[src/rtl/spi_sd_frame_receiver.sv]
// spi_sd_frame_receiver
// Parses SD-style command frames arriving one byte per io_BufferChanged strobe:
// start byte, ARG_BYTES argument bytes, then a CRC7/end-bit byte. An accepted
// frame may be followed by a start-token data block whose bytes are streamed
// out one per strobe, followed by two CRC16 bytes that are consumed unchecked.
// Optional feature macro: SPI_RX_CRC7_CHECK_EN (compute and verify the CRC7).
// Without it only the end bit of the CRC byte is checked.

module spi_sd_frame_receiver #(
  parameter int ARG_BYTES = 4,
  parameter int BLKSZ_W   = 12
) (
  input  logic                   clock,
  input  logic                   reset,
  input  logic                   io_CS,
  input  logic [7:0]             io_InputBuffer,
  input  logic                   io_BufferChanged,
  input  logic                   io_DataExpected,
  input  logic [BLKSZ_W-1:0]     io_DataBlockSize,
  output logic                   io_CommandValid,
  output logic [5:0]             io_Command,
  output logic [8*ARG_BYTES-1:0] io_CommandArgument,
  output logic                   io_FrameError,
  output logic [7:0]             io_DataOut,
  output logic                   io_DataValid,
  output logic                   io_DataDone,
  output logic [2:0]             io_State
);

  localparam int ARG_W = 8 * ARG_BYTES;

  localparam logic [2:0] ST_IDLE  = 3'd0;
  localparam logic [2:0] ST_ARG   = 3'd1;
  localparam logic [2:0] ST_CRC   = 3'd2;
  localparam logic [2:0] ST_TOKEN = 3'd3;
  localparam logic [2:0] ST_DATA  = 3'd4;
  localparam logic [2:0] ST_DCRC  = 3'd5;

  localparam logic [2:0] ARG_LAST    = 3'(ARG_BYTES - 1);
  localparam logic [7:0] START_TOKEN = 8'hFE;
  localparam logic [7:0] FILL_BYTE   = 8'hFF;

  logic [2:0]         state;
  logic [2:0]         state_nxt;
  logic [2:0]         arg_cnt;
  logic [BLKSZ_W-1:0] data_cnt;
  logic [BLKSZ_W-1:0] blk_size;
  logic               dcrc_cnt;
  logic [5:0]         pend_cmd;
  logic [ARG_W-1:0]   pend_arg;

  logic strobe;
  logic is_start;
  logic arg_last;
  logic data_last;
  logic crc_ok;
  logic frame_ok;
  logic token_bad;

  // A byte is only acted on when chip select is low; CS high always wins.
  assign strobe    = io_BufferChanged & ~io_CS;
  assign is_start  = (io_InputBuffer[7:6] == 2'b01);
  assign arg_last  = (arg_cnt == ARG_LAST);
  assign data_last = (data_cnt == blk_size - BLKSZ_W'(1));
  assign token_bad = (io_InputBuffer != START_TOKEN) && (io_InputBuffer != FILL_BYTE);
  assign frame_ok  = io_InputBuffer[0] & crc_ok;
  assign io_State  = state;

`ifdef SPI_RX_CRC7_CHECK_EN
  logic [6:0] crc_reg;

  // One byte of CRC7 (x^7 + x^3 + 1), processed MSB first.
  function automatic logic [6:0] crc7_byte(input logic [6:0] crc_in, input logic [7:0] data);
    logic [6:0] crc;
    logic       fb;
    crc = crc_in;
    for (int i = 7; i >= 0; i--) begin
      fb  = crc[6] ^ data[i];
      crc = {crc[5:0], 1'b0};
      if (fb) crc = crc ^ 7'h09;
    end
    return crc;
  endfunction

  assign crc_ok = (crc_reg == io_InputBuffer[7:1]);

  // Running CRC7 over the start byte and the argument bytes of the current frame.
  always_ff @(posedge clock or negedge reset) begin
    if (!reset) begin
      crc_reg <= 7'd0;
    end else if (io_CS) begin
      crc_reg <= 7'd0;
    end else if (strobe) begin
      if (state == ST_IDLE && is_start) begin
        crc_reg <= crc7_byte(7'd0, io_InputBuffer);
      end else if (state == ST_ARG) begin
        crc_reg <= crc7_byte(crc_reg, io_InputBuffer);
      end
    end
  end
`else
  assign crc_ok = 1'b1;
`endif

  // Next-state decode: one transition per accepted byte, CS high forces IDLE.
  always_comb begin
    state_nxt = state;
    if (io_CS) begin
      state_nxt = ST_IDLE;
    end else if (io_BufferChanged) begin
      case (state)
        ST_IDLE: begin
          if (is_start) state_nxt = ST_ARG;
        end
        ST_ARG: begin
          if (arg_last) state_nxt = ST_CRC;
        end
        ST_CRC: begin
          if (frame_ok && io_DataExpected) state_nxt = ST_TOKEN;
          else                             state_nxt = ST_IDLE;
        end
        ST_TOKEN: begin
          if (io_InputBuffer == START_TOKEN) begin
            if (io_DataBlockSize == '0) state_nxt = ST_DCRC;
            else                        state_nxt = ST_DATA;
          end else if (token_bad) begin
            state_nxt = ST_IDLE;
          end
        end
        ST_DATA: begin
          if (data_last) state_nxt = ST_DCRC;
        end
        ST_DCRC: begin
          if (dcrc_cnt) state_nxt = ST_IDLE;
        end
        default: state_nxt = ST_IDLE;
      endcase
    end
  end

  // State register.
  always_ff @(posedge clock or negedge reset) begin
    if (!reset) begin
      state <= ST_IDLE;
    end else begin
      state <= state_nxt;
    end
  end

  // Byte counters and the block size captured at the start token.
  always_ff @(posedge clock or negedge reset) begin
    if (!reset) begin
      arg_cnt  <= 3'd0;
      data_cnt <= '0;
      blk_size <= '0;
      dcrc_cnt <= 1'b0;
    end else if (io_CS) begin
      arg_cnt  <= 3'd0;
      data_cnt <= '0;
      dcrc_cnt <= 1'b0;
    end else if (strobe) begin
      case (state)
        ST_IDLE: begin
          arg_cnt <= 3'd0;
        end
        ST_ARG: begin
          if (arg_last) arg_cnt <= 3'd0;
          else          arg_cnt <= arg_cnt + 3'd1;
        end
        ST_TOKEN: begin
          if (io_InputBuffer == START_TOKEN) begin
            blk_size <= io_DataBlockSize;
            data_cnt <= '0;
            dcrc_cnt <= 1'b0;
          end
        end
        ST_DATA: begin
          if (data_last) data_cnt <= '0;
          else           data_cnt <= data_cnt + BLKSZ_W'(1);
        end
        ST_DCRC: begin
          dcrc_cnt <= ~dcrc_cnt;
        end
        default: ;
      endcase
    end
  end

  // Pending command and argument, assembled MSB first until the CRC byte decides.
  always_ff @(posedge clock or negedge reset) begin
    if (!reset) begin
      pend_cmd <= 6'd0;
      pend_arg <= '0;
    end else if (strobe) begin
      if (state == ST_IDLE && is_start) begin
        pend_cmd <= io_InputBuffer[5:0];
        pend_arg <= '0;
      end else if (state == ST_ARG) begin
        pend_arg <= (pend_arg << 8) | ARG_W'(io_InputBuffer);
      end
    end
  end

  // Registered outputs: pulses last one cycle, command/argument/data are held.
  always_ff @(posedge clock or negedge reset) begin
    if (!reset) begin
      io_CommandValid    <= 1'b0;
      io_Command         <= 6'd0;
      io_CommandArgument <= '0;
      io_FrameError      <= 1'b0;
      io_DataOut         <= 8'd0;
      io_DataValid       <= 1'b0;
      io_DataDone        <= 1'b0;
    end else begin
      io_CommandValid <= 1'b0;
      io_FrameError   <= 1'b0;
      io_DataValid    <= 1'b0;
      io_DataDone     <= 1'b0;
      if (strobe) begin
        case (state)
          ST_CRC: begin
            if (frame_ok) begin
              io_CommandValid    <= 1'b1;
              io_Command         <= pend_cmd;
              io_CommandArgument <= pend_arg;
            end else begin
              io_FrameError <= 1'b1;
            end
          end
          ST_TOKEN: begin
            if (token_bad) io_FrameError <= 1'b1;
          end
          ST_DATA: begin
            io_DataOut   <= io_InputBuffer;
            io_DataValid <= 1'b1;
          end
          ST_DCRC: begin
            if (dcrc_cnt) io_DataDone <= 1'b1;
          end
          default: ;
        endcase
      end
    end
  end

endmodule
[config.mk]
export PLATFORM = asap7
export DESIGN_NAME = spi_sd_frame_receiver
export DESIGN_NICKNAME = d
export VERILOG_FILES = /design/src/rtl/spi_sd_frame_receiver.sv
export SDC_FILE = /design/constraint.sdc
export NUM_CORES = 1
export LEC_CHECK = 0
export BUFFER_PORTS_ARGS = -buffer_cell BUFx2_ASAP7_75t_R
export CAP_MARGIN = 25
export CORE_UTILIZATION = 59
export CORNER = TC
export CTS_CLUSTER_SIZE = 28
export DETAILED_ROUTE_END_ITERATION = 7
export PLACE_DENSITY = 0.8
export SLEW_MARGIN = 10
export SYNTH_ARGS = -nofsm -noshare
export SYNTH_HDL_FRONTEND = slang
export SYNTH_SLANG_ARGS = --single-unit
[constraint.sdc]
# times in ps, capacitances in fF
create_clock -name clock -period 380 [get_ports clock]
set_input_delay 95 -clock clock [delete_from_list [all_inputs] [get_ports clock]]
set_output_delay 95 -clock clock [all_outputs]
set_load 3 [all_outputs]
==> run_results.csv, run 1 <==
group,metric,value,unit
logic_synthesis,ys_ff_latch,119,
logic_synthesis,synth_common_cells,"DFFASRHQNx1 (119), INVx1 (74), NAND2x1 (63), OA21x2 (56), AO21x1 (31)",
critical_path,path_buf_inv,0,
logic_synthesis,ys_warn_count,1,
final_layout,diodes,0,
sta,tns,0,ps
critical_path,r2r_cells,7,
sta,slew_headroom,32.1,%
placed_design,io_buffers,77,
power,powerDensity,9150,nW/um^2
logic_synthesis,synth_top_area_share,54.0,%
clocking,cts_buffer_depth,2,
sta,worst_pin_slew,217,ps
floorplan,die_y,13.9,um
critical_path,cp_slowest_stage_delay,62,ps
sta,setup_violations,0,
clocking,hold_buffers,0,
critical_path,reg2reg_slack,30,ps
detailed_routing,routed_via_density,6.61,
clocking,cts_buffers,17,
detailed_routing,routed_wl,1.52,mm
detailed_routing,m3_length,782,um
detailed_routing,dr_wl_m4,150,um
critical_path,crit_family,"simple AND/OR/NAND/NOR gates",
global_routing,grt_usage,10.1,%
critical_path,arrival,413,ps
logic_synthesis,yosysMostFrequentCell,"DFFASRHQNx1",
sta,hold_viol,0,
clocking,cts_root_buf,"BUFx4",
detailed_routing,drt-initial-drc-count,162,
clocking,cts_sinks,119,
clocking,cts_max_level,4,
clocking,clock_latency,84,ps
detailed_routing,firstDrtPassIters,4,
final_layout,final_nets,769,
sta,fmax,2.86,GHz
floorplan,die_area,193,um^2
logic_synthesis,async_flop_share,100,%
final_layout,syn_to_final_growth,21.7,%
detailed_routing,detail_route.wl_per_cell,1.80,um
sta,rsz0062_at_grt,"no",
floorplan,io_pins,78,
floorplan,core_area,137,um^2
logic_synthesis,syn-cell-area,83.5,um^2
critical_path,startpoint_type,"flip-flop",
logic_synthesis,synth_top_flop_cell,"DFFASRHQNx1",
logic_synthesis,synth_top_cell_by_area,"DFFASRHQNx1",
sta,fin_worst_skew,5.66,ps
final_layout,drive_gt1_share,30.4,%
sta,layout_min_cycle_time,350,ps
detailed_routing,m2_length,538,um
clocking,cts_tree,"built",
critical_path,crit_start,"data_cnt[1]",
detailed_routing,vias,5571,
floorplan,fp.dieW,13.9,um
outcome,run_status,"finished, final reports clean",
detailed_routing,drc,0,
sta,min_period_over_period,92.0,%
placed_design,routabilityCongestion,0.533,
critical_path,crit_path_frequent_cell,"OR3x1",
logic_synthesis,ys_types,33,
global_routing,grt_pass1_vias,5170,
placed_design,dp_hpwl,1.12,mm
clocking,ctsResizeCount,0,
critical_path,required,443,ps
critical_path,crit_end,"data_cnt[11]",
logic_synthesis,syn_inst,538,
power,total_power,0.931,mW
power,vdd_drop_max,0.00383,V
critical_path,crit_type,"reg2reg",
clocking,postCtsSetupBuffers,0,
detailed_routing,antenna_left,0,
power,p_leak,78.2,nW
critical_path,slowest_stage,"DFFASRHQNx1",
critical_path,reg2reg_to,"data_cnt[11]",
critical_path,path_cells,"OR3x1 > OR3x1 > OR3x1 > OR2x2 > OR5x1 > XOR2x2 > AND2x4",
clocking,path_clk_slew,14,ps
critical_path,worstReg2RegStart,"data_cnt[1]",
critical_path,worst-path-max-fanout,5,
worst_hold_path,hold_class,"in2async",
critical_path,cp-end-kind,"flip-flop",
global_routing,grt_pass1_wl,2.50,mm
sta,slew_viol_final,0,
logic_synthesis,syn_avg_cell_area,0.155,um^2
floorplan,rows,43,
global_routing,grt_overflow,0,
job,drv_cap,0,
logic_synthesis,ys_seq_area_share,54.0,%
global_routing,grt_max_degree,87,
critical_path,crit_cells,7,
logic_synthesis,ys_top_cells_by_area,"DFFASRHQNx1 (54%), OA21x2 (6.8%), NAND2x1 (6.6%)",
floorplan,start_util,60.8,%
## state kept, by name (all words and copies together), names as in the netlist
signal              flops
arg_cnt                 3
io_FrameError           1
io_CommandArgument     32
io_DataDone             1
dcrc_cnt                1
io_DataValid            1
pend_arg               32
pend_cmd                6
io_CommandValid         1
blk_size               12
io_State                3
data_cnt               12
io_Command              6
io_DataOut              8
## worst reg2reg max path, delay by kind of cell (launching register included)
family / cells / stage delay (ps)
AND/OR/NAND/NOR: 6 / 230
XOR/XNOR: 1 / 39
flip-flops: 1 / 62
## worst min-delay path by stage
| stage | end | slack [ps] | from | depth (start not counted) |
|---|---|---|---|---|
| 2_1_floorplan | pend_arg[24] | 58 | pend_arg[24] | 1 |
| 5_1_grt | io_CommandArgument[4] | 21 | reset | 1 |
| 3_3_place_gp | pend_arg[26] | 60 | pend_arg[26] | 1 |
| 4_1_cts | io_CommandArgument[1] | 23 | reset | 1 |
| 3_5_place_dp | pend_arg[24] | 60 | pend_arg[24] | 1 |
| 6_report | io_CommandArgument[4] | 21 | reset | 1 |
## cell usage in the layout, fill, tap and decap left out, types with 5 or more instances in the layout
master and instances:
OA21x2 56, BUFx3 17, INVx3 5, AND4x1 9
NOR2x1 21, OAI21x1 8, DFFASRHQNx1 119, OR2x2 6
BUFx2 77, NAND2x1 63, AND2x2 15, XNOR2x2 6
INVx1 74, OR3x1 16, AO21x1 31, OA211x2 6
XOR2x2 9, AND3x1 18, BUFx10 19, TIEHIx1 119
OAI22x1 26
## metal layers
layer / vias to the layer above / global-route usage [%] / part of all wire (%)
M6: 0 / 0 / 0
M1: 2083 / - / -
M5: 0 / 3.10 / 2.9
M3: 326 / 20.2 / 52
M7: - / 0 / 0
M2: 3105 / 22.8 / 36
M4: 57 / 3.59 / 9.9
## layout make-up
cell class                 instances  area [um^2]
timing repair buffer              97         7.67
clock inverter                    10        0.816
tap                               86         2.51
inverter                          74         3.24
tie                              119         5.21
sequential                       119         45.1
clock buffer                      22         4.20
fill                             715         35.6
multi-input combinational        316         32.9
## power breakdown
group | total [mW] | switching [mW] | internal (mW) | leakage [nW]
Combinational | 0.161 | 0.0872 | 0.0734 | 52.8
Clock | 0.394 | 0.158 | 0.237 | 7.11
Sequential | 0.376 | 0.0478 | 0.328 | 18.3
## per-stage QoR
stage / worst slack (ps) / util, % / area (um^2) / hold slack (ps) / instances
detailed placement: 27.5 / 70.4 / 96.7 / 59.9 / 811
floorplan: 30.0 / - / 88.7 / 58.0 / 656
global route: 21.2 / 74.0 / 102 / 20.9 / 843
CTS: 33.1 / 74.0 / 102 / 23.5 / 843
global placement: 33.5 / 70.4 / 96.7 / 59.8 / 811
finish: 30.3 / 74.0 / 102 / 21.4 / 843
## logic make-up (layout without fill, tap and decap cells)
family / after synthesis / in the layout / share of synthesized area (%)
and+or+nand+nor: 163 / 163 / 18.0
buffers and inverters: 102 / 203 / 6.51
AOI/OAI and AO/OA: 138 / 138 / 18.5
DFF: 119 / 119 / 54.0
xor gates and xnor gates: 15 / 15 / 2.88
other: 1 / 119 / 0.0524
(Power assumes the default switching activity.)
==> run 2, diff against run 1 <==
--- a/config.mk
+++ b/config.mk
@@ -5,13 +5,13 @@
 export SDC_FILE = /design/constraint.sdc
 export NUM_CORES = 1
 export LEC_CHECK = 0
-export BUFFER_PORTS_ARGS = -buffer_cell BUFx2_ASAP7_75t_R
 export CAP_MARGIN = 25
-export CORE_UTILIZATION = 59
+export CORE_UTILIZATION = 63
 export CORNER = TC
 export CTS_CLUSTER_SIZE = 28
 export DETAILED_ROUTE_END_ITERATION = 7
-export PLACE_DENSITY = 0.8
+export DONT_BUFFER_PORTS = 1
+export PLACE_DENSITY = 0.79
 export SLEW_MARGIN = 10
 export SYNTH_ARGS = -nofsm -noshare
 export SYNTH_HDL_FRONTEND = slang
==> run 2 against run 1 <==
  * Via count decreased by 6.3%
  * Non-clock buffer count is 79 lower
  * Worst setup slack lost 8.9 ps
  * Critical path depth is the same
  * Largest cell class unchanged
  * Global-route usage rose by 0.086 points
  * Flip-flop and latch count stayed put
  * Sequential power about the same
  * Routed wire length down 5.3%
  * Sequential share of layout area grew 2.5 points
  * Total power fell by 0.85%
  * Register-to-register slack worse by 9 ps
==> run_results.csv, run 2 (same netlist as run 1, synthesis figures left out) <==
group,metric,value,unit
floorplan,io_pins,78,
power,p_leak,70.8,nW
final_layout,final_nets,690,
sta,slew_headroom,46.8,%
global_routing,grt_max_degree,120,
worst_hold_path,hold_class,"in2reg",
final_layout,finalNonFillerCells,762,
placed_design,placed_cells,729,
floorplan,fp.dieW,13.5,um
critical_path,worstReg2RegStart,"blk_size[3]",
placed_design,routabilityCongestion,0.536,
global_routing,grt_overflow,0,
critical_path,reg2reg_slack,21,ps
worst_hold_path,min_to,"dcrc_cnt",
global_routing,busiest_layer,"M2",
global_routing,grt_usage,10.1,%
critical_path,arrival,420,ps
sta,hold_viol,0,
clocking,cts_max_level,4,
worst_hold_path,min_from,"io_CS",
critical_path,required,441,ps
clocking,cts_sinks,119,
final_layout,largest_registers,"io_CommandArgument: 32 flops, pend_arg: 32 flops",
clocking,cts_root_buf,"BUFx4",
job,drv_cap,0,
sta,fmax,2.79,GHz
critical_path,startpoint_type,"flip-flop",
floorplan,core_area,130,um^2
global_routing,grt_pass1_vias,4730,
critical_path,crit_type,"reg2reg",
floorplan,die_area,183,um^2
worst_hold_path,hold_depth,1,
floorplan,die_y,13.5,um
sta,min_period_over_period,94.4,%
critical_path,reg2reg_to,"data_cnt[9]",
sta,fin_worst_skew,5.22,ps
final_layout,syn_to_final_growth,15.1,%
sta,setup_violations,0,
global_routing,gr-usage-m4,3.69,%
global_routing,globalRoutem3Util,20.2,%
sta,slew_viol_final,0,
detailed_routing,firstDrtPassIters,4,
power,vdd_drop_max,0.00337,V
critical_path,worst-path-max-fanout,8,
sta,rsz0062_at_grt,"no",
clocking,clock_latency,82,ps
power,powerDensity,9600,nW/um^2
sta,worst_pin_slew,170,ps
global_routing,grt_pass1_wl,2.34,mm
critical_path,r2r_cells,7,
final_layout,final_cell_mix,"DFFASRHQNx1 (119), TIEHIx1 (119), INVx1 (74)",
placed_design,dp_hpwl,1.04,mm
sta,tns,0,ps
clocking,cts_buffers,17,
detailed_routing,drc,0,
detailed_routing,drt-initial-drc-count,140,
detailed_routing,antenna_left,0,
sta,whs,5.87,ps
global_routing,grtUsagem2,23.2,%
final_layout,drive_gt1_share,22.3,%
detailed_routing,vias,5221,
clocking,path_clk_slew,14,ps
sta,layout_min_cycle_time,359,ps
detailed_routing,detail_route.wl_per_cell,1.88,um
detailed_routing,routed_wl,1.44,mm
final_layout,diodes,0,
outcome,run_status,"finished, final reports clean",
floorplan,rows,42,
clocking,cts_tree,"built",
floorplan,start_util,64.3,%
placed_design,io_buffers,0,
clocking,cts_buffer_depth,2,
critical_path,cp-end-kind,"flip-flop",
detailed_routing,routed_via_density,6.85,
==> run 2: changes by cell type in the layout (fill, tap and decap cells not counted), sizes merged <==
cell	change
BUF	-73
INV	-6
==> run 2: stage by stage <==
stage | power, mW | setup slack [ps] | cell area [um^2] | utilization (%)
2_1_floorplan | 0.489 | 30.0 | 88.7 | -
3_3_place_gp | 0.502 | 33.7 | 90.6 | 69.8
5_1_grt | 0.949 | 10.7 | 96.2 | 74.1
3_5_place_dp | 0.504 | 22.7 | 90.6 | 69.8
4_1_cts | 0.925 | 21.9 | 96.2 | 74.1
6_report | 0.923 | 21.3 | 96.2 | 74.1
==> run 2: how the worst max path moves through the flow <==
stage                           start      endpoint  slack, ps
after global routing      blk_size[3]   data_cnt[5]         11
after detailed placement  blk_size[3]   data_cnt[5]         23
final                     blk_size[3]   data_cnt[9]         21
after CTS                 blk_size[3]   data_cnt[9]         22
after floorplan           data_cnt[1]  data_cnt[11]         30
after global placement    blk_size[3]   data_cnt[9]         34
==> run 2: routing by layer <==
metal	up-vias	wire [um]	part of all wire (%)
M6	0	0	0
M4	48	164	11
M5	0	47	3.3
M2	2907	495	34
M7	-	0	0
M3	341	728	51
M1	1925	-	-
==> run 2: area by class of cell <==
class | instances | area [um^2]
Sequential cell | 119 | 45.1
Fill cell | 628 | 33.7
Multi-Input combinational cell | 316 | 32.9
Tie cell | 119 | 5.21
Clock buffer | 28 | 5.00
Inverter | 74 | 3.24
Tap cell | 84 | 2.45
Timing Repair Buffer | 18 | 1.90
Clock inverter | 4 | 0.335
==> run 2: critical path: stages (launching register included) <==
cell,delay [ps]
DFFASRHQNx1,78
AND5x2,58
AND2x2,27
XNOR2x2,34
OA211x2,36
AO31x2,33
NAND2x1,37
AND3x1,33
==> run 2: report_power, final <==
part / switching [mW] / internal (mW)
Sequential: 0.0474 / 0.328
Combinational: 0.0780 / 0.0532
Clock: 0.148 / 0.268
==> run 2: repair_timing <==
action | CTS | global route
setup endpoints to repair | 0 | 0
hold endpoints to repair | 119 | 0
setup buffers | 0 | 0
hold buffers | 1 | 0
==> run 3, diff against run 2 <==
--- a/config.mk
+++ b/config.mk
@@ -11,7 +11,8 @@
 export CTS_CLUSTER_SIZE = 28
 export DETAILED_ROUTE_END_ITERATION = 7
 export DONT_BUFFER_PORTS = 1
-export PLACE_DENSITY = 0.79
+export HOLD_SLACK_MARGIN = 15.0
+export PLACE_DENSITY = 0.87
 export SLEW_MARGIN = 10
 export SYNTH_ARGS = -nofsm -noshare
 export SYNTH_HDL_FRONTEND = slang
==> run 3 against run 2 <==
  * Final area rose by 1.3%
  * Routed wire length grew 3.8%
  * Clock power increased by 2%
  * Sequential power hardly changed
  * Cell count increased by 2.1%
  * Highest routed layer unchanged
==> run_results.csv, run 3 (same netlist as run 1, synthesis figures left out) <==
group,metric,value,unit
outcome,run_status,"finished, final reports clean",
placed_design,pre_cts_slack,25.2,ps
detailed_routing,vias,5398,
power,powerDensity,9600,nW/um^2
sta,slew_viol_final,0,
detailed_routing,routed_via_density,6.94,
critical_path,slowest_stage,"DFFASRHQNx1",
critical_path,worst-path-max-fanout,8,
clocking,cts_max_level,4,
global_routing,grt_pass1_wl,2.39,mm
power,total_power,0.935,mW
floorplan,fp.dieW,13.5,um
critical_path,startpoint_type,"flip-flop",
sta,fin_ws,22.3,ps
sta,whs,23.7,ps
critical_path,arrival,420,ps
detailed_routing,detail_route.wl_per_cell,1.91,um
sta,layout_min_cycle_time,358,ps
final_layout,final_nets,708,
floorplan,core_area,130,um^2
final_layout,diodes,0,
floorplan,rows,42,
placed_design,routabilityCongestion,0.526,
power,p_leak,71.6,nW
job,drv_cap,0,
global_routing,grt_pass1_vias,4942,
final_layout,syn_to_final_growth,16.6,%
final_layout,drive_gt1_share,24.1,%
sta,fin_worst_skew,5.34,ps
placed_design,io_buffers,0,
global_routing,grt_max_degree,120,
clocking,cts_root_buf,"BUFx4",
floorplan,start_util,64.3,%
clocking,cts_buffers,17,
sta,tns,0,ps
global_routing,grt_overflow,0,
critical_path,crit_cells,7,
critical_path,path_buf_inv,0,
detailed_routing,firstDrtPassIters,4,
critical_path,r2r_cells,7,
detailed_routing,routed_wl,1.49,mm
clocking,cts_buffer_depth,2,
worst_hold_path,hold_class,"in2reg",
sta,setup_violations,0,
power,vdd_drop_max,0.00323,V
critical_path,cp-end-kind,"flip-flop",
sta,min_period_over_period,94.1,%
detailed_routing,drt-initial-drc-count,206,
critical_path,path_cells,"AND5x2 > AND2x2 > XNOR2x2 > OA211x2 > AO31x2 > NAND2x1 > AND3x1",
final_layout,design_area,97.4,um^2
sta,rsz0062_at_grt,"no",
clocking,cts_tree,"built",
final_layout,final_cell_mix,"DFFASRHQNx1 (119), TIEHIx1 (119), INVx1 (74)",
placed_design,dp_hpwl,1.03,mm
floorplan,io_pins,78,
critical_path,crit_type,"reg2reg",
clocking,path_clk_slew,13,ps
sta,fmax,2.80,GHz
critical_path,required,442,ps
floorplan,die_area,183,um^2
sta,slew_headroom,36.5,%
detailed_routing,drc,0,
final_layout,largest_registers,"io_CommandArgument: 32 flops, pend_arg: 32 flops",
placed_design,dpl_cell_area,90.3,um^2
worst_hold_path,hold_depth,2,
sta,hold_viol,0,
clocking,cts_sinks,119,
sta,worst_pin_slew,203,ps
floorplan,die_y,13.5,um
global_routing,grt_usage,10.4,%
critical_path,crit_family,"simple AND/OR/NAND/NOR gates",
detailed_routing,antenna_left,0,
final_layout,nFillCells,554,
critical_path,cp_slowest_stage_delay,77,ps
clocking,clock_latency,83,ps
run 3: power by group:
| group | internal (mW) | switching, mW |
|---|---|---|
| combinational | 0.0556 | 0.0804 |
| sequential | 0.328 | 0.0468 |
| clock | 0.277 | 0.147 |
| total | 0.661 | 0.274 |
run 3: path summary, 6_finish.rpt:
check | startpoint | to | slack, ps
worst max-delay path | blk_size[3] | data_cnt[9] | 22
worst min-delay path | io_CS | dcrc_cnt | 24
worst max register to register | blk_size[3] | data_cnt[9] | 22
worst min register to register | pend_arg[25] | pend_arg[25] | 59
max in group asynchronous | reset | blk_size[1] | 283
min in group asynchronous | reset | io_CommandValid | 25
run 3: what timing repair did:
item                                    4_1_cts  5_1_grt
endpoints found under the setup margin        0        0
hold buffers                                  2       20
setup buffers                                 0        0
endpoints found under the hold margin       120       33
run 3: layout make-up:
cell class	count	area (um^2)	share of cell area, %
Clock buffer	26	5.09	5.23
Clock inverter	4	0.321	0.329
Inverter	74	3.24	3.32
Multi-Input combinational cell	316	32.9	33.8
Sequential cell	119	45.1	46.3
Tap cell	84	2.45	2.52
Tie cell	119	5.21	5.35
Timing Repair Buffer	36	3.05	3.13
run 3: routing by layer:
| metal | GRT usage (%) | up-vias | wire length [um] |
|---|---|---|---|
| M7 | 0 | - | 0 |
| M6 | 0 | 0 | 0 |
| M5 | 3.86 | 0 | 55 |
| M4 | 3.44 | 59 | 184 |
| M3 | 21.9 | 443 | 772 |
| M2 | 22.2 | 2937 | 475 |
| M1 | - | 1959 | - |
run 3: through the flow:
stage / utilization (%) / cells
6_report: 75.0 / 778
5_1_grt: 75.0 / 778
3_5_place_dp: 69.5 / 726
4_1_cts: 73.9 / 758
3_3_place_gp: 69.5 / 726
2_1_floorplan: - / 656
